`src/rtl/muldiv_pkg.sv`:
```
// Shared encodings for the iterative multiply/divide unit, also used by the
// control unit and the ALU result-select decode.
package muldiv_pkg;

  localparam int N     = 32;
  localparam int CNT_W = $clog2(N);

  typedef enum logic [1:0] {
    OP_MUL_LO = 2'b00,
    OP_MUL_HI = 2'b01,
    OP_DIV_Q  = 2'b10,
    OP_DIV_R  = 2'b11
  } op_e;

  typedef enum logic [1:0] {
    S_IDLE = 2'b00,
    S_RUN  = 2'b01,
    S_DONE = 2'b10
  } state_e;

endpackage

```
`src/rtl/iter_muldiv_if.sv`:
```
// Request/response bundle between the control unit (master) and the
// multiply/divide unit (slave).
interface iter_muldiv_if;
  import muldiv_pkg::*;

  logic         start;
  logic [1:0]   op;
  logic [N-1:0] a;
  logic [N-1:0] b;
  logic         busy;
  logic         done;
  logic [N-1:0] result;

  modport master (output start, op, a, b, input busy, done, result);
  modport slave  (input start, op, a, b, output busy, done, result);

endinterface

```
`src/rtl/iter_muldiv.sv`:
```
// Iterative unsigned multiply/divide: one bit per clock, shift-add multiply
// and restoring divide, held result with a one-cycle done strobe.
module iter_muldiv
  import muldiv_pkg::*;
(
  input  logic          clk,
  input  logic          reset,
  iter_muldiv_if.slave  bus
);

  state_e           state_reg;
  op_e              op_reg;
  logic [N-1:0]     b_reg;
  logic [N-1:0]     hi_reg;
  logic [N-1:0]     lo_reg;
  logic [N:0]       rem_reg;
  logic [N-1:0]     quot_reg;
  logic [CNT_W-1:0] cnt_reg;
  logic             busy_reg;
  logic             done_reg;
  logic [N-1:0]     result_reg;

  logic [N:0]       mul_sum;
  logic [N-1:0]     hi_next;
  logic [N-1:0]     lo_next;
  logic [N+1:0]     rem_shift;
  logic [N+1:0]     trial;
  logic [N:0]       rem_next;
  logic [N-1:0]     quot_next;
  logic             is_div;

  assign is_div     = op_reg[1];
  assign bus.busy   = busy_reg;
  assign bus.done   = done_reg;
  assign bus.result = result_reg;

  // One iteration of both datapaths; the FSM picks which one to commit.
  always_comb begin
    mul_sum   = lo_reg[0] ? ({1'b0, hi_reg} + {1'b0, b_reg}) : {1'b0, hi_reg};
    hi_next   = mul_sum[N:1];
    lo_next   = {mul_sum[0], lo_reg[N-1:1]};
    // Extra top bit makes the trial subtraction's sign directly visible.
    rem_shift = {rem_reg, quot_reg[N-1]};
    trial     = rem_shift - {2'b00, b_reg};
    rem_next  = rem_shift[N:0];
    quot_next = {quot_reg[N-2:0], 1'b0};
    if (!trial[N+1]) begin
      rem_next  = trial[N:0];
      quot_next = {quot_reg[N-2:0], 1'b1};
    end
  end

  // Control FSM with registered busy/done/result and datapath state.
  always_ff @(posedge clk) begin
    if (reset) begin
      state_reg  <= S_IDLE;
      op_reg     <= OP_MUL_LO;
      b_reg      <= '0;
      hi_reg     <= '0;
      lo_reg     <= '0;
      rem_reg    <= '0;
      quot_reg   <= '0;
      cnt_reg    <= '0;
      busy_reg   <= 1'b0;
      done_reg   <= 1'b0;
      result_reg <= '0;
    end else begin
      case (state_reg)
        S_IDLE, S_DONE: begin
          done_reg <= 1'b0;
          if (bus.start) begin
            op_reg   <= op_e'(bus.op);
            b_reg    <= bus.b;
            hi_reg   <= '0;
            lo_reg   <= bus.a;
            rem_reg  <= '0;
            quot_reg <= bus.a;
            cnt_reg  <= CNT_W'(N - 1);
            if (bus.op[1] && (bus.b == '0)) begin
              // Divide by zero short-circuits straight to the result.
              state_reg  <= S_DONE;
              done_reg   <= 1'b1;
              result_reg <= (op_e'(bus.op) == OP_DIV_Q) ? '1 : bus.a;
            end else begin
              state_reg <= S_RUN;
              busy_reg  <= 1'b1;
            end
          end else begin
            state_reg <= S_IDLE;
          end
        end
        S_RUN: begin
          if (is_div) begin
            rem_reg  <= rem_next;
            quot_reg <= quot_next;
          end else begin
            hi_reg <= hi_next;
            lo_reg <= lo_next;
          end
          if (cnt_reg == '0) begin
            case (op_reg)
              OP_MUL_LO: result_reg <= lo_next;
              OP_MUL_HI: result_reg <= hi_next;
              OP_DIV_Q:  result_reg <= quot_next;
              default:   result_reg <= rem_next[N-1:0];
            endcase
            state_reg <= S_DONE;
            busy_reg  <= 1'b0;
            done_reg  <= 1'b1;
          end else begin
            cnt_reg <= cnt_reg - 1'b1;
          end
        end
        default: begin
          state_reg <= S_IDLE;
          busy_reg  <= 1'b0;
          done_reg  <= 1'b0;
        end
      endcase
    end
  end

endmodule

```
`src/flat_wrapper.sv`:
```
// flat-port wrapper written by rule: the top's interface ports become plain ports
module iter_muldiv_flat import muldiv_pkg::*;
  (clk, reset, bus_start, bus_op, bus_a, bus_b, bus_busy, bus_done, bus_result);
  iter_muldiv_if bus_i ();
  input  logic clk;
  input  logic reset;
  input wire logic [$bits(bus_i.start)-1:0] bus_start;
  input wire logic [$bits(bus_i.op)-1:0] bus_op;
  input wire logic [$bits(bus_i.a)-1:0] bus_a;
  input wire logic [$bits(bus_i.b)-1:0] bus_b;
  output wire logic [$bits(bus_i.busy)-1:0] bus_busy;
  output wire logic [$bits(bus_i.done)-1:0] bus_done;
  output wire logic [$bits(bus_i.result)-1:0] bus_result;
  assign bus_i.start = bus_start;
  assign bus_i.op = bus_op;
  assign bus_i.a = bus_a;
  assign bus_i.b = bus_b;
  assign bus_busy = bus_i.busy;
  assign bus_done = bus_i.done;
  assign bus_result = bus_i.result;
  iter_muldiv u_core (.clk(clk), .reset(reset), .bus(bus_i));
endmodule
```
`config.mk`:
```
export PLATFORM = asap7
export DESIGN_NAME = iter_muldiv_flat
export DESIGN_NICKNAME = d
export VERILOG_FILES = /design/src/rtl/muldiv_pkg.sv /design/src/rtl/iter_muldiv_if.sv /design/src/rtl/iter_muldiv.sv /design/src/flat_wrapper.sv
export SDC_FILE = /design/constraint.sdc
export NUM_CORES = 1
export LEC_CHECK = 0
export ABC_CLOCK_PERIOD_IN_PS = 870
export BUFFER_PORTS_ARGS = -buffer_cell BUFx2_ASAP7_75t_R
export CAP_MARGIN = 20
export CORE_MARGIN = 2
export CORE_UTILIZATION = 30
export CORNER = BC
export CTS_BUF_LIST = BUFx16f_ASAP7_75t_R
export DETAILED_ROUTE_END_ITERATION = 10
export SETUP_SLACK_MARGIN = 40.0
export SYNTH_ARGS = -nofsm -noshare
export SYNTH_HDL_FRONTEND = slang
export SYNTH_SLANG_ARGS = --single-unit
export TNS_END_PERCENT = 30
```
`constraint.sdc`:
```
# times in ps, capacitances in fF
create_clock -name clk -period 870 [get_ports clk]
set_input_delay 87 -clock clk [delete_from_list [all_inputs] [get_ports clk]]
set_output_delay 87 -clock clk [all_outputs]
set_load 1 [all_outputs]
```
[Yosys cells after proc, flatten, opt, wreduce, memory -nomap -nowiden]
Cells that the tools add are included.
Word-level totals
  memory bits (writable): 0
  memories kept: 0
  ROM bits: 0
  input port bits: 69
  register bits: 204
  bits in latches: 0
Cells by class
  divide/modulo/power cells: 0
  reduce and logical (&&, ||, !) cells: 13
  $lt $le $gt $ge: 0
  bitwise operators: 0
  multiply operators: 0
  add/subtract/negate cells: 3
  equal/unequal tests: 12
  shifts and indexed selects: 0
  multiplexer cells: 35
Operators by type and width (count)
  two-way mux 32 bit: 9
  case mux 32 bit (2 select lines): 4
  two-way mux 33 bit: 4
  case mux 32 bit (3 select lines): 1
  case mux 33 bit (2 select lines): 1
  subtractor 34 x 32 -> 34 bit: 1
  adder 32 x 32 -> 33 bit: 1
  logical NOT 32 bit: 1
  AND reduction 3 bit: 4
  two-way mux 5 bit: 2
  case mux 5 bit (2 select lines): 1
  != test 2 bit, second input constant: 4
  two-way mux 1 bit: 7
  == test 2 bit, second input constant: 3
  two-way mux 2 bit: 3
  != test 2 x 1 -> 1 bit, second input constant: 3
  logical NOT 5 bit: 1
  subtractor 5 x 1 -> 5 bit, second input constant: 1
  == test 2 x 1 -> 1 bit, second input constant: 2
  logical NOT 2 bit: 2
  case mux 1 bit (2 select lines): 2
  case mux 2 bit (2 select lines): 1
  AND reduction 4 bit: 1
  AND reduction 2 bit: 1
  3 further kinds: 3

[Depth between registers and ports, before layout]
Gate-level depths: netlist of the first run.
  depth after elaboration: 5
  gate-level depth with buffers: 15
  gate-level depth less buffers: 14

[Worst setup path after synthesis of the first run]
OpenSTA, ideal clock, no wires.
  kind: register to register
  from: register u_core.b_reg[1]
  to: register u_core.result_reg[27], in the netlist u_core.bus.result[27]
  required time: 855.0 ps
  slack: 517.3 ps
  stages on the path, launching flop included: 15
  period minus slack after synthesis: 352.7 ps
  arrival: 337.7 ps
  path buffers: 0
  cell sequence: DFFHQNx1 -> INVx1 -> FAx1 -> MAJx2 -> OR4x1 -> AO211x2 -> AND2x2 -> OA221x2 -> OA21x2 -> XOR2x2 -> AND2x2 -> XNOR2x1 -> AO221x1 -> OA21x2 -> OA21x2
On the way
  longest elaborated chain between the ends: 5
RTL lines
  start: declaration: line iter_muldiv.sv:13  | logic [N-1:0] b_reg;
  start signal: assignment: line iter_muldiv.sv:73  | b_reg <= bus.b;
  subtractor 34 x 32 -> 34 bit / adder 32 x 32 -> 33 bit (equally long branches): line iter_muldiv.sv:44, iter_muldiv.sv:39
  two-way mux 33 bit, on equally long branches: line iter_muldiv.sv:47, iter_muldiv.sv:39
  case mux 32 bit (3 select lines) *: line iter_muldiv.sv:101  | case (op_reg)
  two-way mux 32 bit *: line iter_muldiv.sv:100  | if (cnt_reg == '0) begin
  case mux 32 bit (2 select lines) *: line iter_muldiv.sv:68  | case (state_reg)
  end signal: assignment: line iter_muldiv.sv:102  | OP_MUL_LO: result_reg <= lo_next;
  end signal: assignment: line iter_muldiv.sv:103  | OP_MUL_HI: result_reg <= hi_next;
  end signal: assignment: line iter_muldiv.sv:104  | OP_DIV_Q: result_reg <= quot_next;
  end: declaration: line iter_muldiv.sv:21  | logic [N-1:0] result_reg;
Every way passes the cells marked *; elsewhere a longest branch is shown, timed or not. The select of a mux whose other input is x is not followed.
A chain may end at the register's enable or synchronous reset.

[Worst setup path in the final report of the first run]
  from: register u_core.b_reg[0]
  to: register u_core.result_reg[6], in the netlist u_core.bus.result[6]
Same word-level chain as after synthesis.

==> impl_results.md, run 1 <==
* Status: finished, final reports clean
* Hold slack at 41.6 ps
* Via count at 17500
* Yosys cell types at 48
* Worst-path clk slew at 13 ps
* I/O Buffers at 102
* Wire per inst at 3.09 µm
* Worst-skew pair later-pin latency at 57 ps
* Initial drt markers at 433
* Max reg flops at 33
* Starting Density at 0.303
* Post-synthesis sequential area ratio at 0.252
* Die W at 32.0 µm
* CTS resizes at 0
* Die area at 1020 µm²
* P&R area growth vs syn at 4.51%
* GRT Total Usage at 0.0730
* FF+latch count, synth at 203
* Via-per-instance ratio at 8.33
* Yosys warnings at 1
* Worst Hold Class: register to register
* Setup CP Type: register to register
* # hold bufs at CTS at 0
* Worst slew margin at 0.114
* WP data required at 923 ps
* Post-synth top flop: DFFHQNx1
* Synthesized area per cell at 0.126 µm²
* Vias in the first global route at 15400
* Share of layout cells above drive strength 1 at 0.459
* # diodes at 0
* Comb pwr share at 0.272
* Flop pwr share at 0.409
* Detail Placement HPWL at 4.83 mm
* Io pins at 103
* Clk sink count at 203
* Net Switching at 330 µW
* Synthesized area at 235 µm²
* Number of detailed-route iterations in the first pass at 4
* H-tree depth at 1
* M4 Wirelength at 640 µm
* Longest Clk Path Bufs at 3
* Ys async rst share at 0
* Largest net degree at the start of global routing at 90
* PwrDens at 4170 nW/µm²
* Min Tclk post-route at 412 ps
* WL M2 at 2.66 mm
* Total gr overflow at 0
* Fin nets at 1911
* GP Congestion at 0.583
* Worst Setup Start Kind: register
* CTS root buffer: BUFx16f
* Leakage at 0.168 µW
* First-pass GRT wire length at 9.47 mm
* Clock skew at 6.41 ps
* Critical path endpoint category: register
* Total core area at 776 µm²
* CTS tree: built
* Setup-failing EPs final at 0
* Max cap viols at 0
* Routed Antenna Nets at 0
* Max Fanout on Critical Path at 30
* Fmax achieved at 2430 MHz
* Unrepaired setup endpoints after global routing: false
* Hold Fails Final Rpt at 0
* Syn nets at 1936
* Row count at 103
* CP Data Arrival Time at 465 ps
* DR WL M3 at 3.03 mm
* Cell count after synthesis at 1865
* Clk pwr share at 0.319
* DRT Wirelength at 6.50 mm
* Final Max Slew Viols at 0
* TritonCTS Buffers at 14
* Die Y-Extent at 32.0 µm
* Sw frac at 0.322
* Worst Tran Pin Value at 283 ps
* Setup TNS at 0 ps
* Post-CTS repair timing setup buffer count at 0
* Worst vdd ir at 0.00161 V
* Period utilization at 0.473
* Number of remaining DRC errors at 0
* Cell internal pwr at 694 µW
==> power groups by stage <==
stage	clock network, µW	registers (µW)	logic (µW)
6_report	327	419	279
5_1_grt	340	421	290
4_1_cts	328	419	277
3_5_place_dp	0	430	275
3_3_place_gp	0	430	275
2_1_floorplan	0	413	255
==> worst max-delay path, stage by stage (launching register included) <==
cell and delay (ps):
DFFHQNx1 47, INVx1 19, AND2x2 22, FAx1 21, AO21x1 21, AOI211x1 22
OR3x1 35, AO31x2 18, OA211x2 27, AO211x2 47, AND2x4 30, AO21x1 19
AO221x1 22, OA211x2 26, OA21x2 18
==> stage by stage <==
stage | instance area (µm²) | power (µW) | util | worst slack (ps) | instances
after floorplan | 235 | 668 | - | 517 | 1865
after global placement | 239 | 705 | 0.308 | 427 | 2082
after detailed placement | 239 | 706 | 0.308 | 421 | 2082
after CTS | 246 | 1020 | 0.316 | 463 | 2106
after global routing | 246 | 1050 | 0.316 | 446 | 2106
final | 246 | 1020 | 0.316 | 458 | 2106
==> kinds of logic after synthesis <==
logic type,Yosys count,share of synthesized area
xor+xnor,169,0.117
buf+inv,300,0.0783
simple gates,563,0.217
compound gates,572,0.303
fa+ha+maj,58,0.0330
flops,203,0.252
==> routing by layer <==
metal / vias to the layer above / global-route usage / share of wire
M1: 6462 / - / -
M2: 10000 / 0.178 / 0.41
M3: 965 / 0.142 / 0.47
M4: 92 / 0.0216 / 0.098
M5: 4 / 0.0129 / 0.026
M6: 0 / 0 / 0.0011
M7: - / 0 / 0
==> cells in the final DEF (no fill, tap or decap), drive strengths merged, types with 5 or more instances in the layout <==
cell,Yosys,layout
OR3,40,40
AND3,52,52
AO21,76,76
OA211,134,134
BUF,153,128
AO22,9,9
DFFHQN,203,203
AOI211,53,53
AO221,40,40
AO32,56,56
OA22,10,10
NAND2,154,154
OR4,14,14
XOR2,45,45
NAND3,11,11
OR2,78,78
INV,147,152
NOR2,29,29
AOI21,33,33
OA31,11,11
OAI21,27,27
AOI22,7,7
AND4,9,9
AO211,5,5
OAI22,13,13
XNOR2,124,124
AND2,168,168
OA21,88,88
MAJ,56,56
==> path summary, 6_finish.rpt <==
path,endpoint,startpoint,slack (ps),cells after the start
worst max register to register,u_core.bus.result[6],u_core.b_reg[0],458,14
worst min-delay path,u_core.quot_reg[18],u_core.quot_reg[18],42,1
worst max-delay path,u_core.bus.result[6],u_core.b_reg[0],458,14
worst min register to register,u_core.quot_reg[18],u_core.quot_reg[18],42,1
==> cell type report <==
class	instances	area [µm²]
Fill cell	3473	531
Multi-Input combinational cell	1362	157
Sequential cell	203	59.2
Timing Repair Buffer	112	8.37
Tap cell	258	7.52
Inverter	147	6.47
Clock buffer	16	5.13
Clock inverter	8	1.37
==> synth_stat cells (13+ instances only) <==
library cell  instances  area [µm²]
OAI21x1              27        3.15
NAND2x1             154        13.5
NOR2x1               29        2.54
OR2x2                78        6.82
OA211x2             134        15.6
AO21x1               75        6.56
OR3x1                39        3.41
AOI211x1             53        9.27
AND3x1               52        4.55
AO221x1              39        5.69
BUFx3                15        1.31
OA21x2               88        8.98
INVx1               145        6.34
BUFx2               129        9.40
AND2x2              165        14.4
OR4x1                14        1.43
XNOR2x1              22        3.85
AOI21x1              33        3.85
XNOR2x2             102        16.4
AO32x1               55        6.42
DFFHQNx1            203        59.2
OAI22x1              13        1.90
MAJx2                56        7.35
XOR2x2               45        7.22
(Power assumes the default switching activity.)
==> run 2, diff against run 1 <==
- ABC_CLOCK_PERIOD_IN_PS: 870 -> 340
- clock period: 870 -> 340 ps (I/O delays scaled with it)
==> impl_results.md, run 2 (same netlist as run 1, synthesis figures left out) <==
* Layout Cells excl Fill at 2286 (was 2106)
* Max cap viols at 0 (unchanged)
* Setup-failing EPs final at 27 (was 0)
* Clock skew at 7.00 ps (was 6.41 ps)
* Commonest non-fill, non-tap cell in the layout: DFFHQNx1 (unchanged)
* CTS tree: built (unchanged)
* CP Data Arrival Time at 394 ps (was 465 ps)
* Buf/Inv on CP at 1 (unchanged)
* Failing checks: negative setup slack
* Dpl ws at -14.3 ps (was 421 ps)
* FF-to-FF Start: u_core.b_reg[0] (unchanged)
* TritonCTS Buffers at 14 (unchanged)
* Worst setup margin at -12.4 ps (was 458 ps)
* Register area at 59.2 µm² (about the same)
* Unrepaired setup endpoints after global routing: true (was false)
* Worst-skew pair later-pin latency at 59 ps (was 57 ps)
* PwrDens at 10200 nW/µm² (was 4170 nW/µm²)
* Worst vdd ir at 0.00482 V (was 0.00161 V)
* CP max stage cell: DFFHQNx1 (unchanged)
* Longest Clk Path Bufs at 3 (unchanged)
* Hold path startpoint: bus_a[4] (was u_core.quot_reg[18])
* CP startpoint: u_core.b_reg[0] (unchanged)
* Hold Fails Final Rpt at 0 (unchanged)
* Fmax achieved at 2840 MHz (was 2430 MHz)
* Worst-path clk slew at 15 ps (was 13 ps)
* Max reg flops at 33 (unchanged)
* Largest net degree at the start of global routing at 82 (was 90)
* Worst Setup Start Kind: register (unchanged)
* WL M2 at 2.64 mm (was 2.66 mm)
* Most frequent cells in the layout: DFFHQNx1 (200), NAND2x1 (150), BUFx3 (148) (was DFFHQNx1 (203), AND2x2 (165), NAND2x1 (152))
* Via count at 18400 (was 17500)
* Die area at 1020 µm² (unchanged)
* Vias in the first global route at 16300 (was 15400)
* Status: finished with violations (was finished, final reports clean)
* Worst Tran Pin Value at 217 ps (was 283 ps)
* # diodes at 0 (unchanged)
* DRT Wirelength at 6.73 mm (was 6.50 mm)
* Starting Density at 0.303 (unchanged)
* Clk sink count at 203 (unchanged)
* First-pass GRT wire length at 9.82 mm (was 9.47 mm)
* Final Cell Area at 265 µm² (was 246 µm²)
* Multi-input gate area at 159 µm² (was 157 µm²)
* Max Fanout on Critical Path at 3 (was 30)
* CTS root buffer: BUFx16f (unchanged)
* Area post-placement at 253 µm² (was 239 µm²)
* Top sig layer: M6 (unchanged)
* WP data required at 381 ps (was 923 ps)
* Worst slew margin at 0.321 (was 0.114)
* Initial drt markers at 448 (was 433)
* GP Congestion at 0.604 (was 0.583)
* GRT Total Usage at 0.0754 (was 0.0730)
* Setup TNS at -136 ps (was 0 ps)
* Die W at 32.0 µm (unchanged)
* Setup CP Type: register to register (unchanged)
* Min Tclk post-route at 352 ps (was 412 ps)
* DP Cell Count at 2226 (was 2082)
* Via-per-instance ratio at 8.07 (was 8.33)
* Row count at 103 (unchanged)
* Final Max Slew Viols at 0 (unchanged)
* Total core area at 776 µm² (unchanged)
* H-tree depth at 1 (unchanged)
* Worst Hold Class: input pin to register (was register to register)
* M4 Wirelength at 683 µm (was 640 µm)
* Total gr overflow at 0 (unchanged)
* Cell family with most CP delay: compound AO/OA/AOI/OAI gates (unchanged)
* Wire per inst at 2.94 µm (was 3.09 µm)
* Filler Cells Inserted at 3585 (was 3473)
* Number of detailed-route iterations in the first pass at 4 (unchanged)
* Fin nets at 2092 (was 1911)
* DR WL M3 at 3.21 mm (was 3.03 mm)
* Number of remaining DRC errors at 0 (unchanged)
* Period utilization at 1.04 (was 0.473)
* Share of layout cells above drive strength 1 at 0.512 (was 0.459)
* Worst path cell trace: BUFx3 > NOR2x2 > FAx1 > MAJx2 > OR4x1 > NAND2x1 > AO221x1 > AO21x2 > XNOR2x1 > AND2x2 > XNOR2x1 > AO221x1 > OAI21x1 > OA211x2 > AOI211x1 (was INVx1 > AND2x2 > FAx1 > AO21x1 > AOI211x1 > OR3x1 > AO31x2 > OA211x2 > AO211x2 > AND2x4 > AO21x1 > AO221x1 > OA211x2 > OA21x2)
* Hold slack at 8.21 ps (was 41.6 ps)
* CP max stage delay at 41 ps (was 47 ps)
* Leakage at 0.193 µW (was 0.168 µW)
* Critical path endpoint category: register (unchanged)
* Routed Antenna Nets at 0 (unchanged)
* I/O Buffers at 102 (unchanged)
* Detail Placement HPWL at 5.18 mm (was 4.83 mm)
* P&R area growth vs syn at 12.6% (was 4.51%)
* Die Y-Extent at 32.0 µm (unchanged)
* Io pins at 103 (unchanged)
-- run 2: changes by cell type in the layout (fill, tap and decap cells not counted), sizes merged --
cell     change
CKINVDC      -2
AO211        +1
BUF        +181
-- run 2: report_power, final --
group	leakage, µW	total (µW)	internal, µW	switching, µW
registers	0.0332	1040	986	53.9
logic	0.154	817	394	423
clock network	0.00598	847	468	379
-- run 2: layout make-up --
class,instances,area share
Clock buffer,17,0.0206
Clock inverter,6,0.00275
Inverter,147,0.0246
Multi-Input combinational cell,1363,0.601
Sequential cell,203,0.224
Tap cell,258,0.0284
Timing Repair Buffer,292,0.0989
-- run 2: tightest hold or removal path, cell delays in order --
cell and delay (ps):
BUFx2 13, AO32x1 15, OA21x2 16
-- run 2: metrics by stage --
| step | total power [µW] | utilization |
|---|---|---|
| finish | 2700 | 0.341 |
| global route | 2770 | 0.341 |
| CTS | 2700 | 0.339 |
| detailed placement | 1870 | 0.326 |
| global placement | 1860 | 0.326 |
| floorplan | 1710 | - |
-- run 2: routing by layer --
metal / up-vias / GRT usage
M3: 1062 / 0.151
M7: - / 0
M4: 106 / 0.0187
M6: 0 / 0
M5: 5 / 0.0148
M1: 6825 / -
M2: 10400 / 0.180
-- run 2: path summary, 6_finish.rpt --
path | end | slack, ps | cells past startpoint
max | u_core.bus.result[21] | -12 | 15
min | u_core.lo_reg[4] | 8 | 3
max reg2reg | u_core.bus.result[21] | -12 | 15
min reg2reg | u_core.bus.result[21] | 40 | 1
-- run 2: repair_timing --
item | 4_1_cts | 5_1_grt
endpoints found under the setup margin | 79 | 84
pin swaps | 75 | 55
gates cloned | 2 | 0
hold buffers | 10 | 0
resized for setup | 17 | 19
setup buffers | 16 | 9
endpoints found under the hold margin | 10 | 0
==> run 3, diff against run 2 <==
- CELL_PAD_IN_SITES_DETAIL_PLACEMENT: unset -> 1
- CELL_PAD_IN_SITES_GLOBAL_PLACEMENT: unset -> 1
- PLACE_DENSITY_LB_ADDON: unset -> 0.1
==> impl_results.md, run 3 (same netlist as run 1, synthesis figures left out) <==
* Status: finished with violations (unchanged)
* Failing checks: negative setup slack (unchanged)
* Leakage at 0.195 µW (was 0.193 µW)
* Period utilization at 1.04 (about the same)
* Number of detailed-route iterations in the first pass at 4 (unchanged)
* Via count at 18700 (was 18400)
* CP max stage cell: DFFHQNx1 (unchanged)
* H-tree depth at 1 (unchanged)
* Critical path endpoint category: register (unchanged)
* Register area at 59.2 µm² (about the same)
* Die W at 32.0 µm (unchanged)
* Vias in the first global route at 16900 (was 16300)
* Number of remaining DRC errors at 0 (unchanged)
* Wire per inst at 3.44 µm (was 2.94 µm)
* Total gr overflow at 0 (unchanged)
* Longest Clk Path Bufs at 3 (unchanged)
* GRT Total Usage at 0.0892 (was 0.0754)
* M4 GRT Util at 0.0165 (was 0.0187)
* CP Data Arrival Time at 391 ps (was 394 ps)
* Final Max Slew Viols at 0 (unchanged)
* Multi-input gate area at 159 µm² (about the same)
* Worst-skew pair later-pin latency at 57 ps (was 59 ps)
* Worst slew margin at 0.346 (was 0.321)
* Fin nets at 2123 (was 2092)
* GRT M3 Usage at 0.189 (was 0.151)
* Worst setup margin at -12.4 ps (about the same)
* Total core area at 776 µm² (unchanged)
* Worst Setup Start Kind: register (unchanged)
* Clk sink count at 203 (unchanged)
* WP data required at 379 ps (was 381 ps)
* First-pass GRT wire length at 11.2 mm (was 9.82 mm)
* M2 usage at 0.214 (was 0.180)
* Layout Cells excl Fill at 2318 (was 2286)
* Max reg flops at 33 (unchanged)
* Setup-failing EPs final at 16 (was 27)
* Worst path cell trace: BUFx3 > NOR2x2 > FAx1 > MAJx2 > OR4x1 > NAND2x1 > AO221x1 > AO21x2 > XNOR2x1 > AND2x2 > XNOR2x1 > AO221x1 > OAI21x1 > OA211x2 > AOI211x1 (unchanged)
* Most Crowded Layer GR: M2 (unchanged)
* Io pins at 103 (unchanged)
* Setup TNS at -95.7 ps (was -136 ps)
* Max cap viols at 0 (unchanged)
* TritonCTS Buffers at 15 (was 14)
* Row count at 103 (unchanged)
* Die area at 1020 µm² (unchanged)
* Most frequent cells in the layout: DFFHQNx1 (203), BUFx3 (176), NAND2x1 (150) (was DFFHQNx1 (200), NAND2x1 (150), BUFx3 (148))
* DRT Wirelength at 7.97 mm (was 6.73 mm)
* Commonest non-fill, non-tap cell in the layout: DFFHQNx1 (unchanged)
* Starting Density at 0.303 (unchanged)
* Largest net degree at the start of global routing at 82 (unchanged)
* Min Tclk post-route at 352 ps (about the same)
* Unrepaired setup endpoints after global routing: true (unchanged)
* Max Fanout on Critical Path at 3 (unchanged)
* Routed Antenna Nets at 0 (unchanged)
* P&R area growth vs syn at 13.4% (was 12.6%)
* # diodes at 0 (unchanged)
* Worst Tran Pin Value at 209 ps (was 217 ps)
* CTS root buffer: BUFx16f (unchanged)
* Share of layout cells above drive strength 1 at 0.519 (was 0.512)
* Dpl ws at -13.2 ps (was -14.3 ps)
* Via-per-instance ratio at 8.05 (was 8.07)
* CP max stage delay at 41 ps (about the same)
* Worst-path clk slew at 16 ps (was 15 ps)
* Worst vdd ir at 0.00380 V (was 0.00482 V)
* Clock skew at 6.39 ps (was 7.00 ps)
* Detail Placement HPWL at 6.07 mm (was 5.18 mm)
* Fmax achieved at 2840 MHz (about the same)
* DP Cell Count at 2263 (was 2226)
* Hold Fails Final Rpt at 0 (unchanged)
* CTS tree: built (unchanged)
* PwrDens at 10100 nW/µm² (was 10200 nW/µm²)
* Filler Cells Inserted at 4472 (was 3585)
* GP Congestion at 0.565 (was 0.604)
* Worst Hold Class: input pin to register (unchanged)
* Setup CP Type: register to register (unchanged)
* Die Y-Extent at 32.0 µm (unchanged)
* Initial drt markers at 422 (was 448)
* I/O Buffers at 102 (unchanged)
[run 3: cell count changes in the layout (fill, tap and decap cells not counted), moves of 3 or more]
cell	delta
DFFHQNx2	-3
DFFHQNx1	+3
INVx3	+3
BUFx6f	+3
BUFx3	+28
[run 3: power breakdown]
part           total [µW]  internal [µW]  switching, µW
Combinational         840            400            440
Clock                 816            437            379
Sequential           1040            987           54.8
Total                2700           1820            873
[run 3: metrics by stage]
| stage | hold slack [ps] | power (µW) | utilization | cell area (µm²) |
|---|---|---|---|---|
| global route | 7.52 | 2770 | 0.343 | 266 |
| finish | 8.93 | 2700 | 0.343 | 266 |
| global placement | 40.7 | 1900 | 0.331 | 257 |
| CTS | 3.19 | 2710 | 0.342 | 266 |
| floorplan | 39.0 | 1710 | - | 235 |
| detailed placement | 41.1 | 1900 | 0.331 | 257 |
[run 3: per-layer routing]
layer	routed length, µm	part of all wire
M2	3450	0.43
M3	3960	0.50
M4	447	0.056
M5	118	0.015
M6	0	0
M7	0	0
[run 3: timing repair]
action,CTS,global route
setup endpoints to repair,79,83
hold buffers,10,0
gates cloned,3,0
hold endpoints to repair,10,0
gates resized for setup,29,1
pin swaps,92,54
setup buffers,13,4
[run 3: area by class of cell]
type	instances	share of cell area
Sequential cell	203	0.222
Timing Repair Buffer	322	0.107
Clock inverter	9	0.00192
Inverter	147	0.0245
Multi-Input combinational cell	1363	0.597
Clock buffer	16	0.0193
Tap cell	258	0.0282
[run 3: worst paths after layout]
kind,start,slack [ps],cells past startpoint,end
hold reg to reg,u_core.bus.result[25],41,1,u_core.bus.result[25]
setup / recovery,u_core.b_reg[0],-12,15,u_core.bus.result[21]
setup reg to reg,u_core.b_reg[0],-12,15,u_core.bus.result[21]
hold / removal,bus_a[15],9,3,u_core.lo_reg[15]
[run 3: worst max-delay path: cells and delay by family, from the launching register on]
family                     cells  cell delay, ps
AOI/OAI and AO/OA              6             124
adders and majority gates      2              42
buffers and inverters          1              19
xor gates and xnor gates       2              33
DFF                            1              41
and+or+nand+nor                4              72
